File: src/rtl/hartslag_pkg.sv
// Shared types and helpers for the heartbeat stimulus transmitter.
package hartslag_pkg;

  // Default width of the rate and beat-count buses.
  localparam int RATE_W_DEFAULT = 8;

  // Transmitter operating states.
  typedef enum logic [1:0] {
    IDLE  = 2'd0,
    RUN   = 2'd1,
    DRAIN = 2'd2
  } state_t;

  // Highest beat count per window that still leaves at least pulse_w low
  // cycles between consecutive pulses.
  function automatic int max_rate(input int window_cycles, input int pulse_w);
    return window_cycles / (2 * pulse_w);
  endfunction

endpackage

File: src/rtl/hartslag_oneshot.sv
// Fixed-width pulse generator: a start strobe yields PULSE_W high cycles,
// beginning one cycle after the strobe. Strobes while busy are ignored.
module hartslag_oneshot #(
  parameter int PULSE_W = 4
) (
  input  logic clk,
  input  logic reset,
  input  logic start,
  output logic pulse_out,
  output logic busy
);

  localparam int CW = (PULSE_W < 1) ? 1 : $clog2(PULSE_W + 1);

  logic [CW-1:0] remaining;

  // Remaining high cycles: load on an accepted start, count down to zero.
  always_ff @(posedge clk) begin
    // NOTE: sequential state is written with non-blocking assignments so every
    // register samples the pre-edge values, independent of statement order.
    if (reset) begin
      remaining <= '0;
    end else if (start && (remaining == '0)) begin
      remaining <= CW'(PULSE_W);
    end else if (remaining != '0) begin
      remaining <= remaining - CW'(1);
    end
  end

  assign pulse_out = (remaining != '0);
  assign busy      = pulse_out;

endmodule

File: src/rtl/hartslag_gen.sv
// Heartbeat stimulus transmitter: N evenly spaced pulses per measurement
// window plus a one-cycle window tick on the last cycle of each window.
module hartslag_gen
  import hartslag_pkg::*;
#(
  parameter int WINDOW_CYCLES = 1000,
  parameter int PULSE_W       = 4,
  parameter int RATE_W        = RATE_W_DEFAULT
) (
  input  logic              clk,
  input  logic              reset,
  input  logic              enable,
  input  logic [RATE_W-1:0] rate_in,
  input  logic              rate_load,
  output logic              pulse_out,
  output logic              window_tick,
  output logic [RATE_W-1:0] beats_sent,
  output logic              rate_clamped,
  output logic              active
);

  localparam int MAX_RATE = max_rate(WINDOW_CYCLES, PULSE_W);
  localparam int CNT_W    = $clog2(WINDOW_CYCLES + 1);
  localparam int SUM_W    = CNT_W + 1;

  localparam logic [RATE_W-1:0] MAX_RATE_V = RATE_W'(MAX_RATE);
  localparam logic [CNT_W-1:0]  LAST_IDX   = CNT_W'(WINDOW_CYCLES - 1);
  localparam logic [SUM_W-1:0]  WIN_SUM    = SUM_W'(WINDOW_CYCLES);

  state_t             state;
  state_t             state_next;
  logic [RATE_W-1:0]  shadow_rate;
  logic [RATE_W-1:0]  active_rate;
  logic [RATE_W-1:0]  eff_rate;
  logic [CNT_W-1:0]   acc;
  logic [CNT_W-1:0]   acc_next;
  logic [CNT_W-1:0]   win_cnt;
  logic [SUM_W-1:0]   sum;
  logic [RATE_W-1:0]  win_beats;
  logic               pulse_start;
  logic               last_cycle;
  logic               pulse_busy;

  // Rate accumulator and window decode; starts only happen in RUN.
  always_comb begin
    // NOTE: every always_comb output gets a default first so no path leaves
    // it unassigned, which would otherwise infer a latch.
    eff_rate    = shadow_rate;
    sum         = {1'b0, acc} + SUM_W'(active_rate);
    acc_next    = acc;
    pulse_start = 1'b0;
    last_cycle  = 1'b0;
    if (shadow_rate > MAX_RATE_V) begin
      eff_rate = MAX_RATE_V;
    end
    if (state == RUN) begin
      last_cycle = (win_cnt == LAST_IDX);
      if (sum >= WIN_SUM) begin
        pulse_start = 1'b1;
        acc_next    = CNT_W'(sum - WIN_SUM);
      end else begin
        acc_next    = CNT_W'(sum);
      end
    end
  end

  // Next-state logic: DRAIN lets an in-flight pulse finish before IDLE.
  always_comb begin
    state_next = state;
    case (state)
      IDLE:    if (enable)      state_next = RUN;
      RUN:     if (!enable)     state_next = DRAIN;
      DRAIN:   if (!pulse_busy) state_next = IDLE;
      default:                  state_next = IDLE;
    endcase
  end

  // State register.
  always_ff @(posedge clk) begin
    if (reset) begin
      state <= IDLE;
    end else begin
      state <= state_next;
    end
  end

  // Shadow rate capture, per-window counting and window-boundary updates.
  always_ff @(posedge clk) begin
    if (reset) begin
      shadow_rate  <= '0;
      rate_clamped <= 1'b0;
      active_rate  <= '0;
      acc          <= '0;
      win_cnt      <= '0;
      win_beats    <= '0;
      beats_sent   <= '0;
    end else begin
      if (rate_load) begin
        shadow_rate  <= rate_in;
        rate_clamped <= (rate_in > MAX_RATE_V);
      end
      case (state)
        IDLE: begin
          acc         <= '0;
          win_cnt     <= '0;
          win_beats   <= '0;
          active_rate <= eff_rate;
        end
        RUN: begin
          if (last_cycle) begin
            // A start on this same last cycle still belongs to this window.
            beats_sent  <= win_beats + RATE_W'(pulse_start);
            acc         <= '0;
            win_cnt     <= '0;
            win_beats   <= '0;
            active_rate <= eff_rate;
          end else begin
            acc       <= acc_next;
            win_cnt   <= win_cnt + CNT_W'(1);
            win_beats <= win_beats + RATE_W'(pulse_start);
          end
        end
        default: begin
          // DRAIN holds the window state until IDLE clears it.
        end
      endcase
    end
  end

  hartslag_oneshot #(
    .PULSE_W (PULSE_W)
  ) u_oneshot (
    .clk       (clk),
    .reset     (reset),
    .start     (pulse_start),
    .pulse_out (pulse_out),
    .busy      (pulse_busy)
  );

  assign window_tick = last_cycle;
  assign active      = (state != IDLE);

endmodule

File: config.mk
export PLATFORM = asap7
export DESIGN_NAME = hartslag_gen
export DESIGN_NICKNAME = d
export VERILOG_FILES = /design/src/rtl/hartslag_pkg.sv /design/src/rtl/hartslag_oneshot.sv /design/src/rtl/hartslag_gen.sv
export SDC_FILE = /design/constraint.sdc
export NUM_CORES = 1
export LEC_CHECK = 0
export ABC_AREA = 1
export BUFFER_PORTS_ARGS = -buffer_cell BUFx2_ASAP7_75t_R
export CAP_MARGIN = 30
export CORE_MARGIN = 1
export CORE_UTILIZATION = 35
export CORNER = BC
export CTS_CLUSTER_DIAMETER = 40
export DETAILED_ROUTE_END_ITERATION = 8
export SYNTH_ARGS = -nofsm -noshare
export SYNTH_HDL_FRONTEND = slang
export SYNTH_HIERARCHICAL = 1
export SYNTH_MINIMUM_KEEP_SIZE = 0
export SYNTH_SLANG_ARGS = --single-unit
export TNS_END_PERCENT = 50
File: constraint.sdc
# times in ps, capacitances in fF
create_clock -name clk -period 428 [get_ports clk]
set_clock_uncertainty 15 [all_clocks]
set_input_delay 0 -clock clk [delete_from_list [all_inputs] [get_ports clk]]
set_output_delay 0 -clock clk [all_outputs]
set_load 2 [all_outputs]
==> report_table.html, run 1 <==
<table>
<tr><th>Metric</th><th>Value</th></tr>
<tr><th colspan="2">Setup path</th></tr>
<tr><td>Cell with the most instances on the worst path</td><td>AOI21x1_ASAP7_75t_R</td></tr>
<tr><td>Maximum cell stage delay along the critical path</td><td>50 ps</td></tr>
<tr><td>Classification of the worst setup path</td><td>register to register</td></tr>
<tr><td>Sequence of cells on the critical path</td><td>NOR2x2 &gt; FAx1 &gt; INVx1 &gt; NAND2x2 &gt; AOI21x1 &gt; AOI21x1 &gt; XOR2x2 &gt; NOR2x2 &gt; NAND3x2 &gt; AOI21x1 &gt; NAND3x2 &gt; NOR3x1 &gt; OAI21x1 &gt; AOI21x1 &gt; BUFx2</td></tr>
<tr><td>Register-to-Register Path Depth</td><td>15</td></tr>
<tr><td>Slowest-stage cell, CP</td><td>DFFHQNx1_ASAP7_75t_R</td></tr>
<tr><td>End of the critical path</td><td>win_beats[7]$_SDFFE_PP0P_</td></tr>
<tr><td>CP Data Required Time</td><td>456 ps</td></tr>
<tr><td>Reg2Reg Setup Slack</td><td>93 ps</td></tr>
<tr><td>Setup crit start kind</td><td>register</td></tr>
<tr><td>RR Startpoint</td><td>acc[0]$_SDFFE_PP0P_</td></tr>
<tr><td>Setup crit start</td><td>acc[0]$_SDFFE_PP0P_</td></tr>
<tr><td>Critical path fanouts, max</td><td>5</td></tr>
<tr><td>Worst reg2reg endpoint</td><td>win_beats[7]$_SDFFE_PP0P_</td></tr>
<tr><td>Arrival time of the worst setup path</td><td>363 ps</td></tr>
<tr><td>Sort of element at the end of the critical path</td><td>register</td></tr>
<tr><th colspan="2">Pwr</th></tr>
<tr><td>Post-layout total power</td><td>0.460 mW</td></tr>
<tr><td>Static Leak</td><td>35.5 nW</td></tr>
<tr><td>VDD IR-drop max</td><td>2.22 mV</td></tr>
<tr><td>Power density cells</td><td>7980 nW/um^2</td></tr>
<tr><th colspan="2">Clock tree</th></tr>
<tr><td>Worst-Skew Late Latency</td><td>46 ps</td></tr>
<tr><td>Clock slew at the register clock pins of the worst setup and hold paths</td><td>15 ps</td></tr>
<tr><td>Clock Tree Root</td><td>BUFx4_ASAP7_75t_R</td></tr>
<tr><td>Total CTS buffers</td><td>9</td></tr>
<tr><td>Post-CTS setup buffers</td><td>0</td></tr>
<tr><td>CTS tree</td><td>built</td></tr>
<tr><td>Number of sinks on the clock net</td><td>57</td></tr>
<tr><td>Maximum clock path buffer count</td><td>2</td></tr>
<tr><td>Level count of the clock H-tree</td><td>3</td></tr>
<tr><th colspan="2">Floorplan</th></tr>
<tr><td>Initial Utilization</td><td>35.9%</td></tr>
<tr><td>Width of the chip</td><td>13.8 um</td></tr>
<tr><td>I/O pin cnt</td><td>24</td></tr>
<tr><td>Num rows</td><td>43</td></tr>
<tr><td>Area of the die</td><td>191 um^2</td></tr>
<tr><td>Area of the core region</td><td>137 um^2</td></tr>
<tr><td>Height of the die</td><td>13.8 um</td></tr>
<tr><th colspan="2">Timing</th></tr>
<tr><td>Headroom to the max-slew limit</td><td>41.9%</td></tr>
<tr><td>Minimum setup slack in the final design</td><td>93.4 ps</td></tr>
<tr><td>Minimum period implied by the final worst setup slack</td><td>335 ps</td></tr>
<tr><td>RSZ-0062 raised after global routing</td><td>false</td></tr>
<tr><td>Final count of hold timing violations</td><td>0</td></tr>
<tr><td>Setup violators final</td><td>0</td></tr>
<tr><td>Transition time at the pin with the least slew margin</td><td>186 ps</td></tr>
<tr><td>Final hold slack</td><td>3.27 ps</td></tr>
<tr><td>Max Slew Vio Count</td><td>0</td></tr>
<tr><td>Highest Clock Rate</td><td>2990 MHz</td></tr>
<tr><td>Final-layout setup total negative slack</td><td>0 ps</td></tr>
<tr><td>Fraction of the cycle the final worst path needs</td><td>78.2%</td></tr>
<tr><th colspan="2">Logic synthesis</th></tr>
<tr><td>Xor/xnor cell area share of the yosys netlist</td><td>6.36%</td></tr>
<tr><td>Area share of fa/ha/maj cells after synthesis</td><td>0.684%</td></tr>
<tr><td>Syn Nets</td><td>402</td></tr>
<tr><td>Cells after Synth</td><td>389</td></tr>
<tr><td>Compound-Gate Fraction of Synth Area</td><td>24.6%</td></tr>
<tr><td>Number of storage elements in the synthesis netlist</td><td>57</td></tr>
<tr><td>Sequential area share after synthesis</td><td>33.9%</td></tr>
<tr><td>Basic-gate share of the synthesized area counting and, or, nand and nor cells</td><td>27.0%</td></tr>
<tr><td>Synth unique cells</td><td>37</td></tr>
<tr><td>Number of warnings reported in the yosys synthesis log</td><td>33</td></tr>
<tr><td>Cell Area, Synth</td><td>49.0 um^2</td></tr>
<tr><td>Mapped Avg Cell Area</td><td>0.126 um^2</td></tr>
<tr><td>Dominant combinational cell family by area after synthesis</td><td>simple AND/OR/NAND/NOR gates</td></tr>
<tr><th colspan="2">Global routing</th></tr>
<tr><td>Wire length of the first global-routing pass</td><td>1540 um</td></tr>
<tr><td>Total global-route track usage</td><td>6.15%</td></tr>
<tr><td>Vias in the first global route</td><td>3397</td></tr>
<tr><td>GR Overflow Total</td><td>0</td></tr>
<tr><td>Maximum number of pins on one net before global-route repair</td><td>39</td></tr>
<tr><th colspan="2">Layout</th></tr>
<tr><td>Number of antenna cells inserted</td><td>0</td></tr>
<tr><td>Post-route core utilization</td><td>42.2%</td></tr>
<tr><td>Most frequent cells in the layout</td><td>73 x BUFx2_ASAP7_75t_R, 57 x DFFHQNx1_ASAP7_75t_R, 55 x INVx1_ASAP7_75t_R, 37 x NAND2x1_ASAP7_75t_R, 37 x NOR2x1_ASAP7_75t_R</td></tr>
<tr><td>Final standard cell area without fillers</td><td>57.6 um^2</td></tr>
<tr><td>Share of final-layout standard cells stronger than drive strength 1</td><td>38.1%</td></tr>
<tr><td>Area Overhead vs Synth</td><td>17.5%</td></tr>
<tr><td>Final cell count without fillers</td><td>550</td></tr>
<tr><td>Most common cell after layout, fill and taps aside</td><td>BUFx2_ASAP7_75t_R</td></tr>
<tr><td>Final-stage net count</td><td>472</td></tr>
<tr><th colspan="2">Drt</th></tr>
<tr><td>Via count of the routed design</td><td>3405</td></tr>
<tr><td>Post-DR vias/cell</td><td>6.19</td></tr>
<tr><td>Number of design-rule violations left by the first detailed-router iteration</td><td>60</td></tr>
<tr><td>Total wire length after detailed routing</td><td>904 um</td></tr>
<tr><td>Detailed Routing Iterations Pass 1</td><td>3</td></tr>
<tr><td>Antenna violation net count after detailed routing</td><td>0</td></tr>
<tr><td>Average wire length per cell after detail routing</td><td>1.64 um</td></tr>
<tr><td>Number of DRC violations after detailed routing</td><td>0</td></tr>
<tr><th colspan="2">Place</th></tr>
<tr><td>Dpl cell area</td><td>52.4 um^2</td></tr>
<tr><td>Weighted congestion at the end of routability-driven global placement</td><td>0.515</td></tr>
<tr><td>Worst slack at placement</td><td>98.7 ps</td></tr>
<tr><td>Count of port buffers added during placement</td><td>23</td></tr>
<tr><td>Detailed Place HPWL</td><td>617 um</td></tr>
<tr><td>Dpl cells</td><td>487</td></tr>
<tr><th colspan="2">Run</th></tr>
<tr><td>Number of max-cap violations</td><td>0</td></tr>
<tr><th colspan="2">Status</th></tr>
<tr><td>Run status</td><td>finished clean</td></tr>
<tr><th colspan="2">Min path</th></tr>
<tr><td>Hold path cells</td><td>6</td></tr>
<tr><td>Class of the most critical hold timing path</td><td>input pin to register</td></tr>
</table>
## sequential cells by signal (all words and copies together), names as in the netlist
signal               count
win_beats                8
acc                     10
state                    2
u_oneshot/remaining      3
rate_clamped             1
shadow_rate              8
win_cnt                 10
beats_sent               8
active_rate              7
## layout make-up
cell class,count,area [um^2]
clock buffer,15,1.72
clock inverter,1,0.0729
fill,674,79.0
inverter,59,2.64
multi-input combinational,260,28.8
sequential,57,16.6
tap,86,2.51
timing repair buffer,72,5.28
## cells by family (layout without fill, tap and decap cells)
family          after synthesis  after routing
simple gates                132            132
compound gates              107            107
buf+inv                      72            147
fa+ha+maj                     2              2
xor+xnor                     19             19
flops                        57             57
## worst max-delay path, delay by kind of cell, from the launching register on
kind | cells | cell delay [ps]
and+or+nand+nor | 6 | 104
DFF | 1 | 50
buffers and inverters | 2 | 36
xor gates and xnor gates | 1 | 31
adders and majority gates | 1 | 18
AOI/OAI and AO/OA | 5 | 75
## synthesized netlist by cell type, drive strengths merged
| master | instances | area share, % |
|---|---|---|
| AND2 | 15 | 2.9 |
| AND3 | 15 | 2.7 |
| AND4 | 1 | 0.21 |
| AND5 | 1 | 0.24 |
| AO21 | 16 | 2.9 |
| AO22 | 1 | 0.27 |
| AO32 | 3 | 0.71 |
| AOI21 | 23 | 5.5 |
| AOI211 | 6 | 2.1 |
| BUF | 13 | 2.0 |
| DFFHQN | 57 | 34 |
| FA | 1 | 0.42 |
| INV | 59 | 5.4 |
| MAJ | 1 | 0.27 |
| NAND2 | 41 | 7.8 |
| NAND3 | 7 | 2.8 |
| NOR2 | 41 | 7.8 |
| NOR3 | 3 | 0.98 |
| OA21 | 28 | 5.8 |
| OA211 | 13 | 3.1 |
| OAI21 | 13 | 3.1 |
| OAI22 | 4 | 1.2 |
| OR2 | 4 | 0.77 |
| OR3 | 1 | 0.18 |
| OR4 | 2 | 0.42 |
| OR5 | 1 | 0.24 |
| XNOR2 | 4 | 1.3 |
| XOR2 | 15 | 5.0 |
## routing by layer
metal | track usage, % | part of all wire [%] | up-vias | wire [um]
M7 | 0 | 0 | - | 0
M6 | 0 | 0 | 0 | 0
M5 | 2.11 | 2.8 | 0 | 25
M4 | 1.88 | 5.6 | 27 | 51
M3 | 11.6 | 48 | 121 | 431
M2 | 14.4 | 44 | 1856 | 395
M1 | - | - | 1401 | -
## where the power goes
group	switching, mW	internal [mW]	total (mW)
clock	0.0746	0.0968	0.171
sequential	0.00775	0.209	0.216
combinational	0.0378	0.0339	0.0718
## what timing repair did
action,CTS,global route
hold buffers,47,0
gates resized for setup,0,0
hold endpoints to repair,29,0
## worst min-delay path by stage
stage	from	endpoint	slack, ps
finish	rate_in[1]	shadow_rate[1]$_SDFFE_PP0P_	3
global route	rate_in[0]	shadow_rate[0]$_SDFFE_PP0P_	0.4
CTS	rate_in[0]	shadow_rate[0]$_SDFFE_PP0P_	0.2
detailed placement	enable	state[0]$_SDFFE_PP0P_	1
global placement	enable	state[0]$_SDFFE_PP0P_	1
floorplan	reset	u_oneshot/remaining[2]$_SDFFE_PP0P_	-20
(Power assumes the default switching activity.)
==> inputs of run 2 (changes only) <==
clock period = 350 ps   (was 428 ps; I/O delays follow)
==> run 2 against run 1 <==
Effect of this change: non-clock buffer count is 8 higher; hold slack lost 0.59 ps; total power is 16% higher; critical path depth increased by 1; utilization is 0.25 points higher; global-route usage down 0.081 points; critical endpoint is now win_beats[2]$_SDFFE_PP0P_; largest cell class unchanged; largest power group unchanged.
==> report_table.html, run 2 (synthesis gave the netlist of run 1 again) <==
<table>
<tr><th>Metric</th><th>Value</th></tr>
<tr><th colspan="2">Clock tree</th></tr>
<tr><td>Total CTS buffers</td><td>9 (unchanged)</td></tr>
<tr><td>Level count of the clock H-tree</td><td>3 (unchanged)</td></tr>
<tr><td>Clock Tree Root</td><td>BUFx4_ASAP7_75t_R</td></tr>
<tr><td>Worst-Skew Late Latency</td><td>46 ps (about the same)</td></tr>
<tr><td>Number of sinks on the clock net</td><td>57 (unchanged)</td></tr>
<tr><td>Clock slew at the register clock pins of the worst setup and hold paths</td><td>14 ps (about the same)</td></tr>
<tr><td>Maximum clock path buffer count</td><td>2 (unchanged)</td></tr>
<tr><td>CTS tree</td><td>built</td></tr>
<tr><th colspan="2">Status</th></tr>
<tr><td>Run status</td><td>finished clean</td></tr>
<tr><th colspan="2">Timing</th></tr>
<tr><td>Minimum period implied by the final worst setup slack</td><td>332 ps (-2.76 ps)</td></tr>
<tr><td>Highest Clock Rate</td><td>3010 MHz (+0.83%)</td></tr>
<tr><td>RSZ-0062 raised after global routing</td><td>false</td></tr>
<tr><td>Headroom to the max-slew limit</td><td>73.6% (+32 points)</td></tr>
<tr><td>Final count of hold timing violations</td><td>0 (unchanged)</td></tr>
<tr><td>Setup violators final</td><td>0 (unchanged)</td></tr>
<tr><td>Max Slew Vio Count</td><td>0 (unchanged)</td></tr>
<tr><td>Final hold slack</td><td>2.68 ps (-0.589 ps)</td></tr>
<tr><td>Final-layout setup total negative slack</td><td>0 ps (unchanged)</td></tr>
<tr><td>Transition time at the pin with the least slew margin</td><td>84.3 ps (-102 ps)</td></tr>
<tr><td>Fraction of the cycle the final worst path needs</td><td>94.8% (+17 points)</td></tr>
<tr><th colspan="2">Setup path</th></tr>
<tr><td>RR Startpoint</td><td>acc[0]$_SDFFE_PP0P_</td></tr>
<tr><td>Register-to-Register Path Depth</td><td>16 (+1)</td></tr>
<tr><td>Critical path fanouts, max</td><td>4 (-1)</td></tr>
<tr><td>Worst reg2reg endpoint</td><td>win_beats[2]$_SDFFE_PP0P_</td></tr>
<tr><td>Classification of the worst setup path</td><td>register to register</td></tr>
<tr><td>CP Data Required Time</td><td>377 ps (-79 ps)</td></tr>
<tr><td>Sort of element at the end of the critical path</td><td>register</td></tr>
<tr><td>Reg2Reg Setup Slack</td><td>18 ps (-75 ps)</td></tr>
<tr><td>Arrival time of the worst setup path</td><td>359 ps (-4 ps)</td></tr>
<tr><td>Setup crit start kind</td><td>register</td></tr>
<tr><th colspan="2">Global routing</th></tr>
<tr><td>GR Overflow Total</td><td>0 (unchanged)</td></tr>
<tr><td>Vias in the first global route</td><td>3304 (-2.7%)</td></tr>
<tr><td>Wire length of the first global-routing pass</td><td>1510 um (-1.9%)</td></tr>
<tr><td>Total global-route track usage</td><td>6.06% (-0.081 points)</td></tr>
<tr><td>Maximum number of pins on one net before global-route repair</td><td>22 (-44%)</td></tr>
<tr><th colspan="2">Drt</th></tr>
<tr><td>Post-DR vias/cell</td><td>6.25 (+0.87%)</td></tr>
<tr><td>Average wire length per cell after detail routing</td><td>1.65 um (+0.30%)</td></tr>
<tr><td>Number of design-rule violations left by the first detailed-router iteration</td><td>34 (-43%)</td></tr>
<tr><td>Total wire length after detailed routing</td><td>915 um (+1.2%)</td></tr>
<tr><td>Number of DRC violations after detailed routing</td><td>0 (unchanged)</td></tr>
<tr><td>M2 wire length</td><td>388 um (-1.8%)</td></tr>
<tr><td>Via count of the routed design</td><td>3466 (+1.8%)</td></tr>
<tr><td>Detailed Routing Iterations Pass 1</td><td>4 (+1)</td></tr>
<tr><td>Antenna violation net count after detailed routing</td><td>0 (unchanged)</td></tr>
<tr><td>M3 layer wire length in the routed design</td><td>440 um (+2.1%)</td></tr>
<tr><td>Total M4 wirelength after detailed routing</td><td>53 um (+3.9%)</td></tr>
<tr><th colspan="2">Layout</th></tr>
<tr><td>Most frequent cells in the layout</td><td>72 x BUFx2_ASAP7_75t_R, 56 x DFFHQNx1_ASAP7_75t_R, 55 x INVx1_ASAP7_75t_R, 37 x NAND2x1_ASAP7_75t_R, 37 x NOR2x1_ASAP7_75t_R</td></tr>
<tr><td>Share of final-layout standard cells stronger than drive strength 1</td><td>39.0% (+0.87 points)</td></tr>
<tr><td>Final-stage net count</td><td>480 (+1.7%)</td></tr>
<tr><td>Final standard cell area without fillers</td><td>58.0 um^2 (+0.58%)</td></tr>
<tr><td>Number of antenna cells inserted</td><td>0 (unchanged)</td></tr>
<tr><td>Post-route core utilization</td><td>42.4% (+0.25 points)</td></tr>
<tr><td>Most common cell after layout, fill and taps aside</td><td>BUFx2_ASAP7_75t_R</td></tr>
<tr><td>Regs by FF count</td><td>acc: 10 flops, win_cnt: 10 flops</td></tr>
<tr><td>Area Overhead vs Synth</td><td>18.2%</td></tr>
<tr><th colspan="2">Place</th></tr>
<tr><td>Dpl cell area</td><td>52.8 um^2 (+0.67%)</td></tr>
<tr><td>Count of port buffers added during placement</td><td>23 (unchanged)</td></tr>
<tr><td>Weighted congestion at the end of routability-driven global placement</td><td>0.519 (+0.64%)</td></tr>
<tr><td>Detailed Place HPWL</td><td>623 um (+0.92%)</td></tr>
<tr><th colspan="2">Min path</th></tr>
<tr><td>Hold path cells</td><td>6 (unchanged)</td></tr>
<tr><td>Worst Hold Path EP</td><td>shadow_rate[0]$_SDFFE_PP0P_</td></tr>
<tr><td>Class of the most critical hold timing path</td><td>input pin to register</td></tr>
<tr><td>HP Start</td><td>rate_in[0]</td></tr>
<tr><th colspan="2">Floorplan</th></tr>
<tr><td>Width of the chip</td><td>13.8 um (unchanged)</td></tr>
<tr><td>I/O pin cnt</td><td>24 (unchanged)</td></tr>
<tr><td>Height of the die</td><td>13.8 um (unchanged)</td></tr>
<tr><td>Area of the core region</td><td>137 um^2 (unchanged)</td></tr>
<tr><td>Initial Utilization</td><td>35.9% (unchanged)</td></tr>
<tr><td>Num rows</td><td>43 (unchanged)</td></tr>
<tr><td>Area of the die</td><td>191 um^2 (unchanged)</td></tr>
<tr><th colspan="2">Run</th></tr>
<tr><td>Number of max-cap violations</td><td>0 (unchanged)</td></tr>
<tr><th colspan="2">Pwr</th></tr>
<tr><td>VDD IR-drop max</td><td>2.71 mV (+22%)</td></tr>
<tr><td>Static Leak</td><td>36.1 nW (+1.5%)</td></tr>
<tr><td>Power density cells</td><td>9200 nW/um^2 (+15%)</td></tr>
</table>
run 2: changes by cell type in the layout (fill, tap and decap cells not counted):
cell                  before  now
INVx3_ASAP7_75t_R          1    0
DFFHQNx1_ASAP7_75t_R      57   56
BUFx3_ASAP7_75t_R          2   10
BUFx2_ASAP7_75t_R         73   72
BUFx12_ASAP7_75t_R         2    1
DFFHQNx2_ASAP7_75t_R       0    1
run 2: power by group:
group	switching (mW)	total [mW]	internal (mW)
logic	0.0469	0.0892	0.0423
clock network	0.0850	0.179	0.0943
registers	0.00935	0.265	0.255
run 2: layer usage:
layer	share of wire, %	track usage (%)
M6	0	0
M4	5.8	1.57
M5	3.7	2.58
M2	42	13.8
M3	48	11.7
M7	0	0
run 2: timing repair:
action / in CTS / in global routing
setup buffers: 0 / 4
setup endpoints to repair: 0 / 1
endpoints found under the hold margin: 29 / 0
gates resized for setup: 0 / 1
hold buffers: 47 / 0
run 2: final cells by class:
type | count | area, um^2
Sequential cell | 57 | 16.6
Multi-Input combinational cell | 260 | 28.8
Clock buffer | 13 | 1.41
Timing Repair Buffer | 80 | 5.98
Fill cell | 698 | 78.7
Tap cell | 86 | 2.51
Inverter | 59 | 2.64
run 2: through the flow:
stage          power, mW  setup WS, ps  cells
2_1_floorplan      0.339          36.2    389
3_3_place_gp       0.349          23.7    491
3_5_place_dp       0.349          20.7    491
4_1_cts            0.536          11.2    551
5_1_grt            0.548          4.38    555
6_report           0.533          18.2    555
run 2: how the worst max path moves through the flow:
stage               slack [ps]                          to           startpoint
floorplan                   36   win_beats[1]$_SDFFE_PP0P_  acc[0]$_SDFFE_PP0P_
global placement            24  beats_sent[3]$_SDFFE_PP0P_  acc[0]$_SDFFE_PP0P_
detailed placement          21  beats_sent[3]$_SDFFE_PP0P_  acc[0]$_SDFFE_PP0P_
CTS                         11   win_beats[2]$_SDFFE_PP0P_  acc[0]$_SDFFE_PP0P_
global route                 4   win_beats[2]$_SDFFE_PP0P_  acc[0]$_SDFFE_PP0P_
finish                      18   win_beats[2]$_SDFFE_PP0P_  acc[0]$_SDFFE_PP0P_
run 2: critical path, cell delays in order, from the launching register on:
cell	delay [ps]
DFFHQNx2_ASAP7_75t_R	49
NOR2x2_ASAP7_75t_R	16
FAx1_ASAP7_75t_R	18
INVx1_ASAP7_75t_R	16
NAND2x2_ASAP7_75t_R	13
AOI21x1_ASAP7_75t_R	16
AOI21x1_ASAP7_75t_R	16
XOR2x2_ASAP7_75t_R	31
NOR2x2_ASAP7_75t_R	13
NAND3x2_ASAP7_75t_R	13
AOI21x1_ASAP7_75t_R	22
NAND2x2_ASAP7_75t_R	19
NOR2x2_ASAP7_75t_R	10
XOR2x1_ASAP7_75t_R	21
NAND2x1_ASAP7_75t_R	11
AOI21x1_ASAP7_75t_R	8
BUFx2_ASAP7_75t_R	17
==> inputs of run 3 (changes only) <==
CTS_BUF_LIST = BUFx16f_ASAP7_75t_R   (was not set)
CTS_CLUSTER_SIZE = 12   (was not set)
==> run 3 against run 2 <==
Effect of this change: final cell count shrank 2.2%; via count shrank 1.3%; non-clock buffer count shrank 12; critical path depth shrank 2; clock power grew 95%; sequential share of layout area shrank 0.38 points; total power grew 32%; flip-flop and latch count is the same; clock-buffer cell count shrank 4; routed wire length shrank 0.55%; critical path type unchanged; critical endpoint is now win_beats[3]$_SDFFE_PP0P_; largest cell class unchanged.
==> report_table.html, run 3 (synthesis gave the netlist of run 1 again) <==
<table>
<tr><th>Metric</th><th>Value</th></tr>
<tr><th colspan="2">Setup path</th></tr>
<tr><td>Reg2Reg Setup Slack</td><td>19 ps (about the same)</td></tr>
<tr><td>Setup crit start kind</td><td>register</td></tr>
<tr><td>Classification of the worst setup path</td><td>register to register</td></tr>
<tr><td>CP Data Required Time</td><td>358 ps (-19 ps)</td></tr>
<tr><td>RR Startpoint</td><td>acc[0]$_SDFFE_PP0P_</td></tr>
<tr><td>Arrival time of the worst setup path</td><td>339 ps (-20 ps)</td></tr>
<tr><td>Critical path fanouts, max</td><td>5 (+1)</td></tr>
<tr><td>Register-to-Register Path Depth</td><td>14 (-2)</td></tr>
<tr><td>Worst reg2reg endpoint</td><td>win_beats[3]$_SDFFE_PP0P_</td></tr>
<tr><td>Sort of element at the end of the critical path</td><td>register</td></tr>
<tr><th colspan="2">Global routing</th></tr>
<tr><td>Wire length of the first global-routing pass</td><td>1500 um (-0.60%)</td></tr>
<tr><td>Vias in the first global route</td><td>3271 (-1.0%)</td></tr>
<tr><td>Total global-route track usage</td><td>6.12% (+0.058 points)</td></tr>
<tr><td>GR Overflow Total</td><td>0 (unchanged)</td></tr>
<tr><td>Maximum number of pins on one net before global-route repair</td><td>22 (unchanged)</td></tr>
<tr><th colspan="2">Timing</th></tr>
<tr><td>RSZ-0062 raised after global routing</td><td>false</td></tr>
<tr><td>Headroom to the max-slew limit</td><td>73.6% (about the same)</td></tr>
<tr><td>Fraction of the cycle the final worst path needs</td><td>94.6% (-0.21 points)</td></tr>
<tr><td>Minimum period implied by the final worst setup slack</td><td>331 ps (-0.741 ps)</td></tr>
<tr><td>Setup violators final</td><td>0 (unchanged)</td></tr>
<tr><td>Max Slew Vio Count</td><td>0 (unchanged)</td></tr>
<tr><td>Highest Clock Rate</td><td>3020 MHz (+0.22%)</td></tr>
<tr><td>Final count of hold timing violations</td><td>0 (unchanged)</td></tr>
<tr><td>Transition time at the pin with the least slew margin</td><td>84.5 ps (+0.194 ps)</td></tr>
<tr><td>Final-layout setup total negative slack</td><td>0 ps (unchanged)</td></tr>
<tr><th colspan="2">Min path</th></tr>
<tr><td>Class of the most critical hold timing path</td><td>input pin to register</td></tr>
<tr><td>Worst Hold Path EP</td><td>shadow_rate[4]$_SDFFE_PP0P_</td></tr>
<tr><td>Hold path cells</td><td>5 (-1)</td></tr>
<tr><td>HP Start</td><td>rate_in[4]</td></tr>
<tr><th colspan="2">Place</th></tr>
<tr><td>Count of port buffers added during placement</td><td>23 (unchanged)</td></tr>
<tr><td>Dpl cells</td><td>491 (unchanged)</td></tr>
<tr><td>Weighted congestion at the end of routability-driven global placement</td><td>0.519 (unchanged)</td></tr>
<tr><td>Detailed Place HPWL</td><td>623 um (unchanged)</td></tr>
<tr><td>Dpl cell area</td><td>52.8 um^2 (unchanged)</td></tr>
<tr><th colspan="2">Status</th></tr>
<tr><td>Run status</td><td>finished clean</td></tr>
<tr><th colspan="2">Run</th></tr>
<tr><td>Number of max-cap violations</td><td>0 (unchanged)</td></tr>
<tr><th colspan="2">Floorplan</th></tr>
<tr><td>Area of the die</td><td>191 um^2 (unchanged)</td></tr>
<tr><td>Area of the core region</td><td>137 um^2 (unchanged)</td></tr>
<tr><td>Width of the chip</td><td>13.8 um (unchanged)</td></tr>
<tr><td>Num rows</td><td>43 (unchanged)</td></tr>
<tr><td>Height of the die</td><td>13.8 um (unchanged)</td></tr>
<tr><td>I/O pin cnt</td><td>24 (unchanged)</td></tr>
<tr><td>Initial Utilization</td><td>35.9% (unchanged)</td></tr>
<tr><th colspan="2">Layout</th></tr>
<tr><td>Number of filler cells placed in the layout</td><td>687 (-1.6%)</td></tr>
<tr><td>Most frequent cells in the layout</td><td>62 x BUFx2_ASAP7_75t_R, 57 x INVx1_ASAP7_75t_R, 57 x DFFHQNx1_ASAP7_75t_R, 37 x NAND2x1_ASAP7_75t_R, 37 x NOR2x1_ASAP7_75t_R</td></tr>
<tr><td>Final cell count without fillers</td><td>543 (-2.2%)</td></tr>
<tr><td>Number of antenna cells inserted</td><td>0 (unchanged)</td></tr>
<tr><td>Final standard cell area without fillers</td><td>58.7 um^2 (+1.3%)</td></tr>
<tr><td>Share of final-layout standard cells stronger than drive strength 1</td><td>36.8% (-2.3 points)</td></tr>
<tr><td>Area Overhead vs Synth</td><td>19.7%</td></tr>
<tr><td>Most common cell after layout, fill and taps aside</td><td>BUFx2_ASAP7_75t_R</td></tr>
<tr><td>Final-stage net count</td><td>468 (-2.5%)</td></tr>
<tr><td>Regs by FF count</td><td>acc: 10 flops, win_cnt: 10 flops</td></tr>
<tr><th colspan="2">Drt</th></tr>
<tr><td>Number of design-rule violations left by the first detailed-router iteration</td><td>61 (+79%)</td></tr>
<tr><td>Detailed Routing Iterations Pass 1</td><td>4 (unchanged)</td></tr>
<tr><td>M2 wire length</td><td>396 um (+2.1%)</td></tr>
<tr><td>Post-DR vias/cell</td><td>6.30 (+0.85%)</td></tr>
<tr><td>Number of DRC violations after detailed routing</td><td>0 (unchanged)</td></tr>
<tr><td>Total wire length after detailed routing</td><td>910 um (-0.55%)</td></tr>
<tr><td>Antenna violation net count after detailed routing</td><td>0 (unchanged)</td></tr>
<tr><td>Via count of the routed design</td><td>3420 (-1.3%)</td></tr>
<tr><td>Average wire length per cell after detail routing</td><td>1.68 um (+1.7%)</td></tr>
<tr><td>Total M4 wirelength after detailed routing</td><td>43 um (-19%)</td></tr>
<tr><td>M3 layer wire length in the routed design</td><td>429 um (-2.5%)</td></tr>
<tr><th colspan="2">Clock tree</th></tr>
<tr><td>Worst-Skew Late Latency</td><td>37 ps (-8 ps)</td></tr>
<tr><td>Clock slew at the register clock pins of the worst setup and hold paths</td><td>7 ps (-7 ps)</td></tr>
<tr><td>Level count of the clock H-tree</td><td>3 (unchanged)</td></tr>
<tr><td>Total CTS buffers</td><td>9 (unchanged)</td></tr>
<tr><td>Clock Tree Root</td><td>BUFx16f_ASAP7_75t_R</td></tr>
<tr><td>CTS tree</td><td>built</td></tr>
<tr><td>Maximum clock path buffer count</td><td>2 (unchanged)</td></tr>
<tr><td>Number of sinks on the clock net</td><td>57 (unchanged)</td></tr>
<tr><th colspan="2">Pwr</th></tr>
<tr><td>Static Leak</td><td>37.2 nW (+3.1%)</td></tr>
<tr><td>VDD IR-drop max</td><td>3.45 mV (+27%)</td></tr>
<tr><td>Power density cells</td><td>12000 nW/um^2 (+30%)</td></tr>
</table>
==> run 3: changes by cell type in the layout (fill, tap and decap cells not counted), sizes merged <==
cell  change
BUF      -16
INV       +4
==> run 3: per-stage QoR <==
step / power [mW] / utilization (%) / worst slack (ps) / hold slack, ps
after floorplan: 0.339 / - / 36.2 / -20.3
after global placement: 0.349 / 38.6 / 23.7 / 0.220
after detailed placement: 0.349 / 38.6 / 20.7 / 0.409
after CTS: 0.707 / 42.9 / 19.1 / 0.237
after global routing: 0.721 / 42.9 / 4.41 / 1.24
final: 0.703 / 42.9 / 18.9 / 2.48
==> run 3: worst max-delay path by stage <==
stage,depth (start not counted),slack [ps],from,endpoint
5_1_grt,14,4,acc[0]$_SDFFE_PP0P_,win_beats[3]$_SDFFE_PP0P_
3_5_place_dp,13,21,acc[0]$_SDFFE_PP0P_,beats_sent[3]$_SDFFE_PP0P_
6_report,14,19,acc[0]$_SDFFE_PP0P_,win_beats[3]$_SDFFE_PP0P_
2_1_floorplan,14,36,acc[0]$_SDFFE_PP0P_,win_beats[1]$_SDFFE_PP0P_
4_1_cts,14,19,acc[0]$_SDFFE_PP0P_,win_beats[3]$_SDFFE_PP0P_
3_3_place_gp,13,24,acc[0]$_SDFFE_PP0P_,beats_sent[3]$_SDFFE_PP0P_
==> run 3: power breakdown <==
group          switching (mW)  total [mW]  internal (mW)
combinational          0.0464      0.0867         0.0403
clock                   0.114       0.349          0.235
sequential            0.00935       0.268          0.259
total                   0.169       0.703          0.534
==> run 3: repair_timing <==
action,in CTS,in global routing
setup buffers,0,0
hold endpoints to repair,28,0
hold buffers,39,0
resized for setup,0,0
==> run 3: cell type report <==
| cell class | count | area (um^2) | area share [%] |
|---|---|---|---|
| clock buffers | 9 | 2.89 | 4.92 |
| flip-flops and latches | 57 | 16.6 | 28.3 |
| multi-input cells | 260 | 28.8 | 49.1 |
| well taps | 86 | 2.51 | 4.27 |
| repair buffers | 68 | 5.04 | 8.59 |
| inverters | 59 | 2.64 | 4.50 |
| clock inverters | 4 | 0.204 | 0.348 |
==> run 3: worst max-delay path, stage by stage (launching register included) <==
cell and delay, ps:
DFFHQNx1_ASAP7_75t_R 48, NOR2x2_ASAP7_75t_R 18, FAx1_ASAP7_75t_R 18, INVx1_ASAP7_75t_R 19
NAND2x2_ASAP7_75t_R 15, AOI21x1_ASAP7_75t_R 16, AOI21x1_ASAP7_75t_R 16, XOR2x2_ASAP7_75t_R 31
NOR2x2_ASAP7_75t_R 14, NAND3x2_ASAP7_75t_R 12, AOI21x1_ASAP7_75t_R 22, NAND3x2_ASAP7_75t_R 27
XOR2x1_ASAP7_75t_R 23, NAND2x1_ASAP7_75t_R 9, AOI21x1_ASAP7_75t_R 9
==> run 3: routing by layer <==
| layer | part of all wire (%) | GRT usage, % |
|---|---|---|
| M2 | 44 | 13.9 |
| M7 | 0 | 0 |
| M6 | 0 | 0 |
| M3 | 47 | 11.5 |
| M4 | 4.7 | 1.48 |
| M5 | 4.4 | 3.20 |
